<file path="config.mk">
export PLATFORM = asap7
export DESIGN_NAME = pipe_reg_slice
export DESIGN_NICKNAME = d
export VERILOG_FILES = /design/src/rtl/pipe_reg_slice.sv
export SDC_FILE = /design/constraint.sdc
export NUM_CORES = 1
export LEC_CHECK = 0
export BUFFER_PORTS_ARGS = -buffer_cell BUFx2_ASAP7_75t_R
export CAP_MARGIN = 20
export CORE_MARGIN = 0.5
export CORE_UTILIZATION = 40
export CORNER = WC
export DETAILED_ROUTE_END_ITERATION = 8
export PLACE_DENSITY = 0.64
export SLEW_MARGIN = 30
export SYNTH_ARGS = -nofsm -noshare
export SYNTH_HDL_FRONTEND = slang
export SYNTH_SLANG_ARGS = --single-unit
</file>
<file path="constraint.sdc">
# times in ps, capacitances in fF
create_clock -name i_clk -period 1061 [get_ports i_clk]
set_input_delay 53.05 -clock i_clk [delete_from_list [all_inputs] [get_ports i_clk]]
set_output_delay 53.05 -clock i_clk [all_outputs]
set_load 5 [all_outputs]
</file>
<file path="src/rtl/pipe_reg_slice.sv">
// Cascade of two-entry skid-buffer slices on a valid/ready stream.
// All readys and the output side come straight from flops.
module pipe_reg_slice #(
   parameter  int p_width  = 32,
   parameter  int p_stages = 2,
   localparam int p_cnt_w  = $clog2(2*p_stages+1)
) (
   input  logic               i_clk,
   input  logic               i_rst,
   input  logic               i_flush,
   input  logic               i_valid,
   output logic               o_ready,
   input  logic [p_width-1:0] i_data,
   output logic               o_valid,
   input  logic               i_ready,
   output logic [p_width-1:0] o_data,
   output logic [p_cnt_w-1:0] o_count
);

   logic [p_stages-1:0] main_v_q, main_v_d;
   logic [p_stages-1:0] skid_v_q, skid_v_d;
   logic [p_width-1:0]  main_q [p_stages];
   logic [p_width-1:0]  main_d [p_stages];
   logic [p_width-1:0]  skid_q [p_stages];
   logic [p_width-1:0]  skid_d [p_stages];

   logic [p_stages-1:0] up_v;
   logic [p_stages-1:0] dn_rdy;
   logic [p_width-1:0]  up_d [p_stages];

   logic [p_cnt_w-1:0]  cnt_q, cnt_d;
   logic                in_xfer;
   logic                out_xfer;

   // Slice k is fed by slice k-1's main entry; its ready is k+1's skid-free flag
   always_comb begin
      up_v   = '0;
      dn_rdy = '0;
      for (int k = 0; k < p_stages; k++) begin
         up_d[k] = '0;
      end
      up_v[0]            = i_valid;
      up_d[0]            = i_data;
      dn_rdy[p_stages-1] = i_ready;
      for (int k = 1; k < p_stages; k++) begin
         up_v[k]     = main_v_q[k-1];
         up_d[k]     = main_q[k-1];
         dn_rdy[k-1] = ~skid_v_q[k];
      end
   end

   always_comb begin
      main_v_d = main_v_q;
      skid_v_d = skid_v_q;
      for (int k = 0; k < p_stages; k++) begin
         main_d[k] = main_q[k];
         skid_d[k] = skid_q[k];
      end
      for (int k = 0; k < p_stages; k++) begin
         if (skid_v_q[k]) begin
            if (dn_rdy[k]) begin
               main_d[k]   = skid_q[k];
               skid_v_d[k] = 1'b0;
            end
         end else if (up_v[k]) begin
            if (main_v_q[k] && !dn_rdy[k]) begin
               skid_d[k]   = up_d[k];
               skid_v_d[k] = 1'b1;
            end else begin
               main_d[k]   = up_d[k];
               main_v_d[k] = 1'b1;
            end
         end else if (dn_rdy[k]) begin
            main_v_d[k] = 1'b0;
         end
      end
      // Flush drops occupancy only; payload registers keep stale data
      if (i_flush) begin
         main_v_d = '0;
         skid_v_d = '0;
      end
   end

   assign in_xfer  = i_valid & ~skid_v_q[0];
   assign out_xfer = main_v_q[p_stages-1] & i_ready;

   always_comb begin
      cnt_d = cnt_q;
      if (i_flush) begin
         cnt_d = '0;
      end else if (in_xfer && !out_xfer) begin
         cnt_d = cnt_q + p_cnt_w'(1);
      end else if (!in_xfer && out_xfer) begin
         cnt_d = cnt_q - p_cnt_w'(1);
      end
   end

   always_ff @(posedge i_clk) begin
      if (i_rst) begin
         main_v_q <= '0;
         skid_v_q <= '0;
         cnt_q    <= '0;
         for (int k = 0; k < p_stages; k++) begin
            main_q[k] <= '0;
            skid_q[k] <= '0;
         end
      end else begin
         main_v_q <= main_v_d;
         skid_v_q <= skid_v_d;
         cnt_q    <= cnt_d;
         for (int k = 0; k < p_stages; k++) begin
            main_q[k] <= main_d[k];
            skid_q[k] <= skid_d[k];
         end
      end
   end

   assign o_ready = ~skid_v_q[0];
   assign o_valid = main_v_q[p_stages-1];
   assign o_data  = main_q[p_stages-1];
   assign o_count = cnt_q;

endmodule

</file>
==> metrics, run 1 <==
top_reg_cell synth=DFFHQNx1; PortBufs=73; largest net degree at the start of global routing=65; post-synthesis cell area=just under 100 um^2; routed len/inst=1.87 um; Worst Setup End Kind=flop; CP required=around 1200 ps; CP delay by family, top=buffers and inverters; Pre-antenna DRT Iters=4; share of post-route cells with drive strength above 1=47.1%; Layout Utilization=43.6%; largest stage delay on the critical path=about 140 ps; Reg2Reg Capture Point=skid_q[0][56]; launch point of the worst reg-to-reg path=skid_v_q[1]; core footprint=239 um^2; Fillers=1126; fin nets=755; CTS tree=done; final hold vios=0; Multi-input gate area=around 41 um^2; largest buffer count on any clock path=2; dpl cell area=94.3 um^2; dominant cells by area after synthesis=DFFHQNx1, OA211x2, AOI211x1; Setup CP Type=reg -> reg; critical path cell sequence=BUFx2 -> INVx2 -> OR4x1 -> NAND2x1 -> OA211x2; actual slew at the worst max-slew pin=between 200 and 250 ps; Max Cap Viol=0; post-DP HPWL=1110 um; clock root buffer=BUFx4; DP Worst Slack=487 ps; Tmin final=576 ps; RSZ-0062 raised after global routing=no; Antenna Nets Post-Route=0; fin crit share=a little over half; crit path launch=skid_v_q[1]; CTS Buf Count=17; Rows=57; Distinct cells, synth=25; fraction of registers with async set/reset=0%; Slowest cell on crit path=DFFHQNx2; Layout area overhead=6.85%; Slew Limit Fails=0; Hold Path Class=in -> reg; All-Layer GR Usage=around 7%; synthesized flop and latch total=135; Detailed Route WL=roughly 1600 um; Psw=60.7 uW; sequential share of power=a little under half; setup TNS=0 ps; DIE AREA=275 um^2; vias=5746; FMAX=1730 MHz; Post-route DRC=0; Worst slew margin=35.8%; Mapped Nets=758; post-route setup slack=485 ps; DRT iter0 DRCs=87; H-tree depth=4; Syn Inst Count=720; Post-synth top cells=DFFHQNx1, OA211x2, NAND2x1, BUFx2, INVx1; Logic pwr share=8.5%; Post CTS Setup Buffer Count=0; Worst-Skew Late Latency=between 100 and 150 ps; Final GP Congestion=between 0.5 and 0.6; Die Span Y=16.6 um; starting density of the core=about two fifths; internal power=215 uW; CP Launch Type=flop; fin area=around 100 um^2; Seq/Total Area, Yosys=40.5%; # setup viols final=0; most common cell in the synthesized netlist=DFFHQNx1; n_diodes=0; clock-pin transition on the worst setup and hold timing paths=about 21 ps; CP Max Fanout=34; GRT overflow=0; yosys warns=1; reg2reg setup slack=485 ps; CP Depth=5; Chip Width=16.6 um; switching part of the total power=21.9%; clk_skew=7.38 ps; peak supply drop=0.860 mV; first-pass GRT wire length=2610 um; Worst Setup EP=skid_q[0][56]; critical path arrival=674 ps; TritonCTS sink count=135; R2R depth=5; PwrDens=2670 nW/um^2; IO Pins=74; Seq. cell area=39.4 um^2; clock power share=45.6%; top cell type by total area after synthesis=DFFHQNx1; status=finished clean; vias in the first global route=between 5000 and 6000; Avg Inst Size Synth=0.135 um^2; P_leak=1320 nW; DR vias/cell=6.81; buffer and inverter count on the worst path=2; top-area cell type share of the netlist area=40.5%
[worst min-delay path, stage by stage]
cell and delay (ps):
BUFx2 19, BUFx2 26, NOR2x1 22, OA21x2 29
[cells in the final DEF (no fill, tap or decap)]
master	instances
BUFx4	2
OA211x2	130
BUFx24	1
NOR2x1	3
DFFHQNx2	1
BUFx6f	5
OA21x2	5
AND2x2	1
OR3x2	1
OR2x2	34
AOI211x1	64
BUFx10	24
AND3x1	1
FAx1	1
INVx1	71
NAND2x1	97
NOR3x1	1
BUFx2	116
DFFHQNx3	1
INVx2	3
OR3x1	1
AO21x1	4
AND4x1	2
BUFx12f	2
BUFx4f	8
NAND2x2	1
OR4x1	1
DFFHQNx1	133
AOI21x1	7
INVx3	4
BUFx3	3
AO21x2	2
[power groups by stage]
| stage | clock network, mW | registers [mW] | logic, mW |
|---|---|---|---|
| after global placement | 0 | 0.131 | 0.0208 |
| after global routing | 0.132 | 0.127 | 0.0248 |
| after floorplan | 0 | 0.130 | 0.0181 |
| after detailed placement | 0 | 0.131 | 0.0216 |
| final | 0.127 | 0.127 | 0.0235 |
| after CTS | 0.128 | 0.127 | 0.0234 |
[sequential cells by signal (all words and copies together) (netlist names)]
register and count:
main_q 64, skid_q 64, o_count 3, main_v_q 2, skid_v_q 2
[cells by family (layout without fill, tap and decap cells)]
| family | Yosys count | count (layout) | synth area share (%) |
|---|---|---|---|
| buffers and inverters | 229 | 239 | 17.2 |
| AO/OA/AOI/OAI | 212 | 212 | 29.0 |
| AND/OR/NAND/NOR | 143 | 143 | 13.1 |
| flip-flops | 135 | 135 | 40.5 |
| adder cells (fa/ha/maj) | 1 | 1 | 0.210 |
[layout make-up]
cell class	instances	share of cell area, %
well taps	114	3.20
flip-flops and latches	135	37.9
inverters	75	3.23
multi-input cells	356	39.6
clock inverters	3	0.210
clock buffers	29	5.19
repair buffers	132	10.6
[stage by stage]
step | cells | total power, mW | hold WS [ps]
floorplan | 720 | 0.148 | 66.4
CTS | 836 | 0.278 | 5.40
detailed placement | 768 | 0.152 | 84.7
global placement | 759 | 0.152 | 86.4
global route | 844 | 0.285 | 1.75
finish | 844 | 0.277 | 8.17
[what timing repair did]
item                                    CTS  global route
hold buffers                             36             0
resized for setup                         0             0
endpoints found under the setup margin    0             0
endpoints found under the hold margin    69             0
[how the worst min path moves through the flow]
stage	start	end	cells after the start
3_5_place_dp	main_q[0][39]	main_q[0][39]	1
4_1_cts	i_data[7]	skid_q[0][7]	3
6_report	i_flush	o_count[2]	4
5_1_grt	i_data[7]	skid_q[0][7]	3
3_3_place_gp	main_q[0][34]	main_q[0][34]	1
2_1_floorplan	i_valid	main_v_q[0]	2
[routing by layer]
layer  wire length (um)  track usage [%]
M2                  731             18.7
M3                  711             12.5
M4                   89             1.84
M5                   43             2.37
M6                    0                0
M7                    0                0
Power figures use the tool's default switching activity.
==> inputs of run 2 (changes only) <==
==> constraint.sdc (replaced) <==
# times in ps, capacitances in fF
create_clock -name i_clk -period 600 [get_ports i_clk]
set_input_delay 30 -clock i_clk [delete_from_list [all_inputs] [get_ports i_clk]]
set_output_delay 30 -clock i_clk [all_outputs]
set_load 5 [all_outputs]
==> run 2 against run 1 <==
  * Worst hold slack worse by 4.9 ps
  * Die area unchanged
  * Critical path type unchanged
  * Worst setup slack worse by 340 ps
  * First-iteration DRC count up 46%
  * Fmax up 28%
  * Combinational power up 94%
==> metrics, run 2 (same netlist as run 1, synthesis figures left out) <==
M2 Usage GRT=18.7%; FMAX=about 2200 MHz; Worst-Skew Late Latency=124 ps; # setup viols final=0; H-tree depth=4; largest net degree at the start of global routing=66; n_diodes=0; P_leak=1370 nW; wire length on M2=766 um; Worst Hold Path EP=main_q[0][5]; Final Power=512 uW; share of post-route cells with drive strength above 1=50.2%; Hold Path Depth=5; Pre-antenna DRT Iters=3; Top Usage Layer GRT=M2; Post CTS Setup Buffer Count=0; DP Worst Slack=155 ps; # hold bufs at CTS=77; CTS Buf Count=17; post-route setup slack=between 100 and 150 ps; status=finished clean; Hold Path Class=in -> reg; setup TNS=0 ps; hold_sp=i_data[5]; Setup CP Type=reg -> reg; routed len/inst=between 1.5 and 2 um; Antenna Nets Post-Route=0; Layout area overhead=10.7%; TritonCTS sink count=135; final hold vios=0; core footprint=~240 um^2; CP delay by family, top=simple AND/OR/NAND/NOR gates; PwrDens=4750 nW/um^2; Chip Width=roughly 17 um; buffer and inverter count on the worst path=1; DIE AREA=275 um^2; CP Launch Type=flop; Cells after DPL=773; Slowest cell on crit path=DFFHQNx3; All-Layer GR Usage=7.53%; vias in the first global route=5693; clk_skew=7.86 ps; starting density of the core=approximately two fifths; most common cell after layout, fill and taps aside=BUFx2; M4 usage=2.01%; Tmin final=451 ps; CTS tree=done; cells resized by post-CTS repair=0; CP Max Fanout=36; M3 Wirelength=779 um; Worst Setup End Kind=flop; largest buffer count on any clock path=2; most frequent cells in the layout=BUFx2, DFFHQNx1, OA211x2; critical path cell sequence=NAND2x2 -> OR3x2 -> BUFx6f -> NAND2x1 -> OA211x2; routed wl M4=79 um; Max Cap Viol=0; DR vias/cell=around 6.8; Die Span Y=16.6 um; CP required=712 ps; IO Pins=74; fin nets=800; Slew Limit Fails=0; fin crit share=between 70% and 80%; Rows=57; first-pass GRT wire length=between 2000 and 3000 um; clock-pin transition on the worst setup and hold timing paths=22 ps; Worst slew margin=a little over a third; reg2reg setup slack=149 ps; worst hold slack=3.29 ps; GRT overflow=0; vias=6005; Reg2Reg Capture Point=skid_q[0][2]; post-DP HPWL=~1100 um; R2R depth=5; RSZ-0062 raised after global routing=no; actual slew at the worst max-slew pin=204 ps; peak supply drop=2.01 mV; Detailed Route WL=roughly 1700 um; PortBufs=73; largest stage delay on the critical path=about 130 ps; DRT iter0 DRCs=127; critical path arrival=563 ps; launch point of the worst reg-to-reg path=skid_v_q[0]; grt M3 use=between 10% and 20%; Final GP Congestion=between 0.5 and 0.6; clock root buffer=BUFx4; Final Non-Filler Cells=889; Post-route DRC=0
==> run 2: through the flow <==
stage / util, % / area (um^2)
floorplan: - / 97.2
detailed placement: 40.0 / 95.4
CTS: 44.9 / 107
global placement: 39.3 / 93.7
finish: 45.1 / 108
global route: 45.1 / 108
==> run 2: how the worst max path moves through the flow <==
stage / from / to / slack, ps / cells past startpoint
after CTS: skid_v_q[0] / skid_q[0][2] / 153 / 5
final: skid_v_q[0] / skid_q[0][2] / 149 / 5
after detailed placement: skid_v_q[0] / o_count[2] / 155 / 7
after global placement: skid_v_q[1] / main_q[0][5] / 165 / 4
after floorplan: skid_v_q[0] / o_count[2] / 145 / 9
after global routing: skid_v_q[0] / skid_q[0][2] / 137 / 5
==> run 2: per-layer routing <==
layer / vias up / part of all wire, %
M3: 218 / 47
M6: 0 / 0
M5: 0 / 2.6
M1: 2440 / -
M7: - / 0
M2: 3286 / 46
M4: 61 / 4.7
==> run 2: worst min-delay path: cells and delay by family <==
| kind | cells | cell delay, ps |
|---|---|---|
| AO/OA/AOI/OAI | 2 | 52 |
| buffers and inverters | 2 | 51 |
| AND/OR/NAND/NOR | 1 | 13 |
==> run 2: final cells by class <==
class,count,area [um^2]
Clock buffer,31,6.04
Clock inverter,1,0.0729
Sequential cell,135,39.4
Tap cell,114,3.32
Fill cell,1177,131
Timing Repair Buffer,177,14.3
Inverter,75,3.35
Multi-Input combinational cell,356,41.1
==> run 2: power by group <==
| group | internal, mW | leakage, nW | switching, mW |
|---|---|---|---|
| clock network | 0.162 | 124 | 0.0798 |
| registers | 0.218 | 356 | 0.00609 |
| logic | 0.0216 | 891 | 0.0232 |
| total | 0.401 | 1370 | 0.109 |
==> inputs of run 3 (changes only) <==
==> constraint.sdc (replaced) <==
# times in ps, capacitances in fF
create_clock -name i_clk -period 470 [get_ports i_clk]
set_input_delay 23.5 -clock i_clk [delete_from_list [all_inputs] [get_ports i_clk]]
set_output_delay 23.5 -clock i_clk [all_outputs]
set_load 5 [all_outputs]
==> run 3 against run 2 <==
  * Combinational power up 26%
  * Utilization down 0.46 points
  * Fmax up 2.0%
  * Critical path type unchanged
  * Routed wire length down 4.4%
  * Critical endpoint is now o_count[2]
==> metrics, run 3 (same netlist as run 1, synthesis figures left out) <==
status=finished clean; CP required=570 ps; Die Span Y=16.6 um; PortBufs=73; Chip Width=16.6 um; RSZ-0062 raised after global routing=no; starting density of the core=40.8%; CTS Buf Count=17; post-route setup slack=28.1 ps; most common cell after layout, fill and taps aside=BUFx2; CP Launch Type=flop; Slew Limit Fails=0; Hold Path Class=in -> reg; vias in the first global route=approximately 5500; Tmin final=~440 ps; Antenna Nets Post-Route=0; largest net degree at the start of global routing=65; Setup CP Type=reg -> reg; TritonCTS sink count=135; worst hold slack=6.68 ps; launch point of the worst reg-to-reg path=skid_v_q[0]; H-tree depth=4; DIE AREA=275 um^2; clock-pin transition on the worst setup and hold timing paths=21 ps; Worst-Skew Late Latency=between 100 and 150 ps; R2R depth=7; n_diodes=0; CTS tree=done; Worst Setup End Kind=flop; FMAX=2260 MHz; wire length on M2=747 um; Layout area overhead=9.60%; fin crit share=94.0%; M3 Wirelength=712 um; actual slew at the worst max-slew pin=216 ps; hold_sp=i_data[17]; IO Pins=74; routed len/inst=~1.8 um; vias=5934; core footprint=239 um^2; Detailed Route WL=between 1500 and 2000 um; Layout Utilization=44.7%; Rows=57; # setup viols final=0; DP Worst Slack=27.8 ps; sequential share of power=about 46%; first-pass GRT wire length=2640 um; fin area=between 100 and 150 um^2; switching part of the total power=around 22%; final hold vios=0; DR vias/cell=6.64; Pre-antenna DRT Iters=4; critical path arrival=542 ps; GRT overflow=0; reg2reg setup slack=28 ps; DRT iter0 DRCs=192; Worst slew margin=32.6%; post-DP HPWL=1080 um; share of post-route cells with drive strength above 1=between 50 and 60%; Fillers=1159; routed wl M4=88 um; CP Max Fanout=9; Post-route DRC=0; fin nets=805; Hold Path Depth=4; Worst Hold Path EP=skid_q[0][17]; internal power=481 uW; peak supply drop=2.00 mV; Post CTS Setup Buffer Count=0; Final GP Congestion=between 0.5 and 0.6; largest buffer count on any clock path=2; crit path launch=skid_v_q[0]; All-Layer GR Usage=under 10%; setup TNS=0 ps; dpl cell area=94.7 um^2; P_leak=1330 nW; Reg2Reg Capture Point=o_count[2]; Max Cap Viol=0; clock root buffer=BUFx4; PwrDens=5810 nW/um^2; Logic pwr share=approximately a tenth; most frequent cells in the layout=BUFx2, DFFHQNx1, OA211x2; clock power share=44.5%; clk_skew=about 8 ps; Psw=138 uW
## run 3: per-stage QoR
stage	power [mW]	std cells
floorplan	0.332	720
global placement	0.342	767
detailed placement	0.343	773
CTS	0.623	882
global route	0.636	894
finish	0.620	894
## run 3: what timing repair did
| item | CTS | global route |
|---|---|---|
| hold buffers | 77 | 12 |
| gates resized for setup | 0 | 0 |
| endpoints found under the setup margin | 0 | 0 |
| endpoints found under the hold margin | 80 | 12 |
## run 3: cell type report
type | instances | area (um^2) | share of cell area, %
well taps | 114 | 3.32 | 3.12
clock buffers | 29 | 5.16 | 4.84
inverters | 75 | 3.34 | 3.13
clock inverters | 3 | 0.248 | 0.233
repair buffers | 182 | 13.9 | 13.1
multi-input cells | 356 | 41.1 | 38.6
flip-flops and latches | 135 | 39.4 | 37.0
## run 3: routing by layer
metal	vias to the layer above	share of wire, %	track usage, %
M1	2450	-	-
M7	-	0	0
M2	3191	47	18.5
M6	0	0	0
M3	240	45	12.7
M4	53	5.5	1.92
M5	0	2.9	2.45
## run 3: power by group through the flow
| stage | registers [mW] | logic [mW] | clock network, mW |
|---|---|---|---|
| after floorplan | 0.293 | 0.0395 | 0 |
| after global placement | 0.295 | 0.0468 | 0 |
| after detailed placement | 0.295 | 0.0482 | 0 |
| after CTS | 0.286 | 0.0566 | 0.280 |
| after global routing | 0.287 | 0.0606 | 0.288 |
| final | 0.286 | 0.0576 | 0.276 |
## run 3: worst max-delay path, stage by stage (launching register included)
cell and delay, ps:
DFFHQNx3 133, NAND2x2 41, AO21x1 54, INVx1 30, FAx1 43, OA211x2 57, OA21x2 33, OA21x2 29
## run 3: worst max path at each step
| stage | end | slack, ps | cells past startpoint |
|---|---|---|---|
| floorplan | o_count[2] | 15 | 9 |
| global route | o_count[2] | 20 | 7 |
| finish | o_count[2] | 28 | 7 |
| global placement | o_count[2] | 40 | 7 |
| CTS | o_count[2] | 31 | 7 |
| detailed placement | o_count[2] | 28 | 7 |
